File: config.mk
export PLATFORM = asap7
export DESIGN_NAME = control_partida
export DESIGN_NICKNAME = d
export VERILOG_FILES = /design/src/rtl/control_partida.sv
export SDC_FILE = /design/constraint.sdc
export NUM_CORES = 1
export LEC_CHECK = 0
export BUFFER_PORTS_ARGS = -buffer_cell BUFx4_ASAP7_75t_R
export CAP_MARGIN = 25
export CORE_MARGIN = 1.5
export CORE_UTILIZATION = 50
export CORNER = BC
export CTS_CLUSTER_SIZE = 30
export DETAILED_ROUTE_END_ITERATION = 8
export PLACE_DENSITY = 0.69
export SLEW_MARGIN = 10
export SYNTH_ARGS = -nofsm -noshare
export SYNTH_HDL_FRONTEND = slang
export SYNTH_SLANG_ARGS = --single-unit
export TNS_END_PERCENT = 50
File: constraint.sdc
# times in ps, capacitances in fF
create_clock -name clk -period 310 [get_ports clk]
set_input_delay 31 -clock clk [delete_from_list [all_inputs] [get_ports clk]]
set_output_delay 31 -clock clk [all_outputs]
set_load 1 [all_outputs]
File: src/rtl/control_partida.sv
// Game-flow controller: IDLE/JUGANDO/CHOQUE/FIN sequencing, BCD score and persistent high score.
// All outputs are registered or decoded from the state register only.
module control_partida #(
  parameter int T_CHOQUE = 50_000_000,
  parameter int CW       = 26
) (
  input  logic       clk,
  input  logic       reset,
  input  logic       btnInicio,
  input  logic       ciclo,
  input  logic       chocar,
  output logic [1:0] estado,
  output logic       congelar,
  output logic       reinicioJuego,
  output logic [3:0] unidades,
  output logic [3:0] decenas,
  output logic [3:0] centenas,
  output logic [3:0] unidadesMillar,
  output logic [3:0] recU,
  output logic [3:0] recD,
  output logic [3:0] recC,
  output logic [3:0] recM,
  output logic       nuevoRecord
);

  typedef enum logic [1:0] {
    IDLE    = 2'b00,
    JUGANDO = 2'b01,
    CHOQUE  = 2'b10,
    FIN     = 2'b11
  } state_t;

  localparam logic [CW-1:0] CNT_LAST = CW'(T_CHOQUE - 1);

  state_t        state_q, state_d;
  logic          btn_prev_q, ciclo_prev_q;
  logic [CW-1:0] cnt_q, cnt_d;
  logic [15:0]   score_q, score_d;
  logic [15:0]   rec_q, rec_d;
  logic          nuevo_q, nuevo_d;
  logic          reinicio_q, reinicio_d;
  logic          inicio_edge, ciclo_edge;

  assign inicio_edge = btnInicio & ~btn_prev_q;
  assign ciclo_edge  = ciclo & ~ciclo_prev_q;

  function automatic logic [15:0] bcd_inc(input logic [15:0] v);
    logic [15:0] r;
    logic        carry;
    r     = v;
    carry = 1'b1;
    for (int i = 0; i < 4; i++) begin
      if (carry) begin
        if (r[4*i +: 4] == 4'd9) begin
          r[4*i +: 4] = 4'd0;
        end else begin
          r[4*i +: 4] = r[4*i +: 4] + 4'd1;
          carry       = 1'b0;
        end
      end
    end
    return r;
  endfunction

  always_comb begin
    state_d    = state_q;
    cnt_d      = cnt_q;
    score_d    = score_q;
    rec_d      = rec_q;
    nuevo_d    = nuevo_q;
    reinicio_d = 1'b0;
    case (state_q)
      IDLE: begin
        score_d = 16'h0000;
        if (inicio_edge) begin
          state_d    = JUGANDO;
          reinicio_d = 1'b1;
        end
      end
      JUGANDO: begin
        if (chocar) begin
          state_d = CHOQUE;
          cnt_d   = '0;
        end else if (ciclo_edge && score_q != 16'h9999) begin
          score_d = bcd_inc(score_q);
        end
      end
      CHOQUE: begin
        if (cnt_q == CNT_LAST) begin
          state_d = FIN;
          // Packed BCD digits order the same as their decimal values,
          // so a plain unsigned compare is the MSD-first digit compare.
          if (score_q > rec_q) begin
            rec_d   = score_q;
            nuevo_d = 1'b1;
          end
        end else begin
          cnt_d = cnt_q + 1'b1;
        end
      end
      FIN: begin
        if (inicio_edge) begin
          state_d = IDLE;
          score_d = 16'h0000;
          nuevo_d = 1'b0;
        end
      end
      default: state_d = IDLE;
    endcase
  end

  always_ff @(posedge clk) begin
    if (!reset) begin
      state_q      <= IDLE;
      btn_prev_q   <= 1'b1;
      ciclo_prev_q <= 1'b1;
      cnt_q        <= '0;
      score_q      <= 16'h0000;
      rec_q        <= 16'h0000;
      nuevo_q      <= 1'b0;
      reinicio_q   <= 1'b0;
    end else begin
      state_q      <= state_d;
      btn_prev_q   <= btnInicio;
      ciclo_prev_q <= ciclo;
      cnt_q        <= cnt_d;
      score_q      <= score_d;
      rec_q        <= rec_d;
      nuevo_q      <= nuevo_d;
      reinicio_q   <= reinicio_d;
    end
  end

  assign estado         = state_q;
  assign congelar       = (state_q != JUGANDO);
  assign reinicioJuego  = reinicio_q;
  assign unidades       = score_q[3:0];
  assign decenas        = score_q[7:4];
  assign centenas       = score_q[11:8];
  assign unidadesMillar = score_q[15:12];
  assign recU           = rec_q[3:0];
  assign recD           = rec_q[7:4];
  assign recC           = rec_q[11:8];
  assign recM           = rec_q[15:12];
  assign nuevoRecord    = nuevo_q;

endmodule

==> metrics.txt <==
via/cell ratio 7.44; routed len/inst 2.02 microns; CTS root buf BUFx2; fillers 565; Chip Width 13.2 microns; TNS Setup 0 ps; crit share post-route 90.4%; clk buf depth 2; worst slew pin tran 97.4 ps; input/output buffers 41; Nets 450; post-synthesis sequential area ratio 35.9%; Simple-Gate Fraction of Synth Area 28.2%; max-slew violation count 0; Max Cap Viol 0; Design Power 0.000557 W; Total Wirelength 1060 microns; DRC Markers 0; reg-to-reg slack, setup 30 ps; required time of the critical path 349 ps; maximum VDD drop 2.73 mV; Synth Register Bits 64; hold_buf cts 0; DRT iter0 DRCs 103; core footprint 101 sq um; Netlist cell types 38; pwr/cell area 9460 mW/mm^2; Clock power frac 33.3%; Top Metal Used M5; min Tclk post-route 280 ps; post-synthesis cell count 402; Reg power frac 56.6%; Synth Area per Inst 0.129 sq um; antenna cells 0; Die ar. 174 sq um; switch share 25.7%; H-tree levels 3; Setup-failing EPs final 0; maximum fanout along the worst path 17; post-synthesis xor/xnor area fraction 6.48%; Post-Synthesis Net Count 407; gp weighted congestion 0.540; WS Path Type reg2reg; Total GRT Usage 7.38%; unrepaired setup endpoints after global routing no; Starting Density 51.2%; total gr overflow 0; Comb pwr share 10.1%; post-synthesis adder-cell area fraction 0.505%; P_leak 40.4 nW; synthesized cell area 51.9 sq um; 1st-pass router iterations 3; largest net degree at the start of global routing 37; Area Growth Syn to Fin 13.4%; slew margin rel. 69.6%; Net Sw Power 0.000143 W; Worst-path clk slew 22 ps; Max Clk Rate 3570 MHz; num rows 37; share of layout cells above drive strength 1 36.9%; CTS tree done; crit path capture type register; post-DP HPWL 788 microns; endpoints failing hold 0; Vias 3874; HP Class in2reg; routed wl M4 85 microns; wire length on M2 466 microns; status finished clean; number of global-route vias before repair 3475; post-synthesis compound-gate area fraction 22.4%; internal power 0.000414 W; Clock Latency Late Sink 45 ps; Post-CTS Resized 0; Yosys warnings 1; I/O pins 42; Post-CTS Setup Inserts 0; Setup Skew 3.38 ps; critical path startpoint category register; wire length on M3 479 microns; DRT antenna net count 0; CTS sink cnt 64; first-pass GRT wire length 1690 microns; CP arrival 320 ps; largest family of logic cells by synthesized area simple AND/OR/NAND/NOR gates; height of the die 13.2 microns; cts bufs inserted 9
## metrics by stage
stage | hold slack [ps] | instances | utilization [%] | area [sq um] | setup slack (ps)
3_5_place_dp | 36.3 | 508 | 56.9 | 57.7 | 26.4
6_report | 5.09 | 521 | 58.1 | 58.9 | 29.6
4_1_cts | 3.72 | 521 | 58.1 | 58.9 | 30.2
5_1_grt | 1.15 | 521 | 58.1 | 58.9 | 22.9
2_1_floorplan | 34.9 | 402 | - | 51.9 | 22.6
3_3_place_gp | 36.1 | 508 | 56.9 | 57.7 | 30.5
## worst max-delay path: stages (launching register included)
cell and delay (ps):
DFFHQNx1 47, OR4x1 37, OR4x1 42, OA31x2 27, NOR2x1 40, OR5x1 37, XOR2x2 28, AND2x2 14
## worst paths after layout
path,endpoint,depth (start not counted),start
setup reg to reg,cnt_q[4]$_SDFFE_PN0P_,7,cnt_q[4]$_SDFFE_PN0P_
setup / recovery,cnt_q[4]$_SDFFE_PN0P_,7,cnt_q[4]$_SDFFE_PN0P_
hold / removal,ciclo_prev_q$_SDFF_PN1_,2,ciclo
hold reg to reg,cnt_q[23]$_SDFFE_PN0P_,1,cnt_q[23]$_SDFFE_PN0P_
## cell usage in the layout, fill, tap and decap left out, drive strengths merged, types with 15 or more instances in the layout
cell	synthesis	final
DFFHQN	64	64
BUF	17	62
INV	47	47
AND3	31	31
OR3	26	26
AND2	23	23
OA21	20	20
OA211	18	18
AO21	17	17
AND4	15	15
NAND2	15	15
OR4	15	15
## state kept, by name, summed over array words and instances, names as in the netlist
| signal | flops |
|---|---|
| rec_q | 16 |
| estado | 2 |
| score_q | 16 |
| btn_prev_q | 1 |
| nuevoRecord | 1 |
| cnt_q | 26 |
| reinicioJuego | 1 |
| ciclo_prev_q | 1 |
## power groups by stage
stage | Clock [W] | Sequential, W | Combinational (W)
2_1_floorplan | 0 | 0.000326 | 0.0000484
3_3_place_gp | 0 | 0.000328 | 0.0000559
3_5_place_dp | 0 | 0.000328 | 0.0000562
4_1_cts | 0.000187 | 0.000315 | 0.0000564
5_1_grt | 0.000197 | 0.000316 | 0.0000591
6_report | 0.000185 | 0.000315 | 0.0000564
## layer usage
metal	vias up	global-route usage [%]
M1	1525	-
M2	2105	18.3
M3	208	13.4
M4	36	2.31
M5	0	2.09
M6	0	0
M7	-	0
## layout make-up
type                    instances  area, sq um  area share (%)
clock buffers                  13         1.20            2.03
inverters                      47         2.07            3.51
multi-input cells             274         29.9            50.8
flip-flops and latches         64         18.7            31.7
well taps                      74         2.16            3.66
repair buffers                 49         4.88            8.29
## cells in the mapped netlist
cell | number | share of area [%]
AO31x2 | 2 | 0.90
AND5x1 | 2 | 0.45
OR3x1 | 25 | 4.2
OA222x2 | 2 | 0.67
OR4x1 | 14 | 2.8
NOR3x1 | 3 | 0.93
NAND3x1 | 2 | 0.62
OR4x2 | 1 | 0.22
OA211x2 | 18 | 4.0
INVx1 | 46 | 3.9
AND3x2 | 1 | 0.20
OR2x2 | 9 | 1.5
NAND2x1 | 15 | 2.5
AOI21x1 | 6 | 1.3
MAJx2 | 2 | 0.51
AOI22x1 | 1 | 0.28
OA21x2 | 20 | 3.9
DFFHQNx1 | 64 | 36
XOR2x2 | 7 | 2.2
INVx2 | 1 | 0.11
OAI21x1 | 12 | 2.7
AND2x2 | 23 | 3.9
NOR2x1 | 7 | 1.2
AOI211x1 | 8 | 2.7
AO22x1 | 3 | 0.76
BUFx2 | 14 | 2.0
OR5x1 | 7 | 1.6
AO221x1 | 1 | 0.28
AND4x1 | 15 | 2.9
OR3x2 | 1 | 0.20
AO211x2 | 1 | 0.45
XNOR2x2 | 14 | 4.3
AOI221x1 | 1 | 0.39
BUFx3 | 3 | 0.51
OA31x2 | 1 | 0.42
AO32x1 | 3 | 0.67
AO21x1 | 17 | 2.9
AND3x1 | 30 | 5.1
## kinds of logic after synthesis
family	count (synthesis)
flops	64
buf+inv	64
simple gates	155
compound gates	96
xor+xnor	21
fa+ha+maj	2
Note: power is estimated with default switching activity, not from simulation.
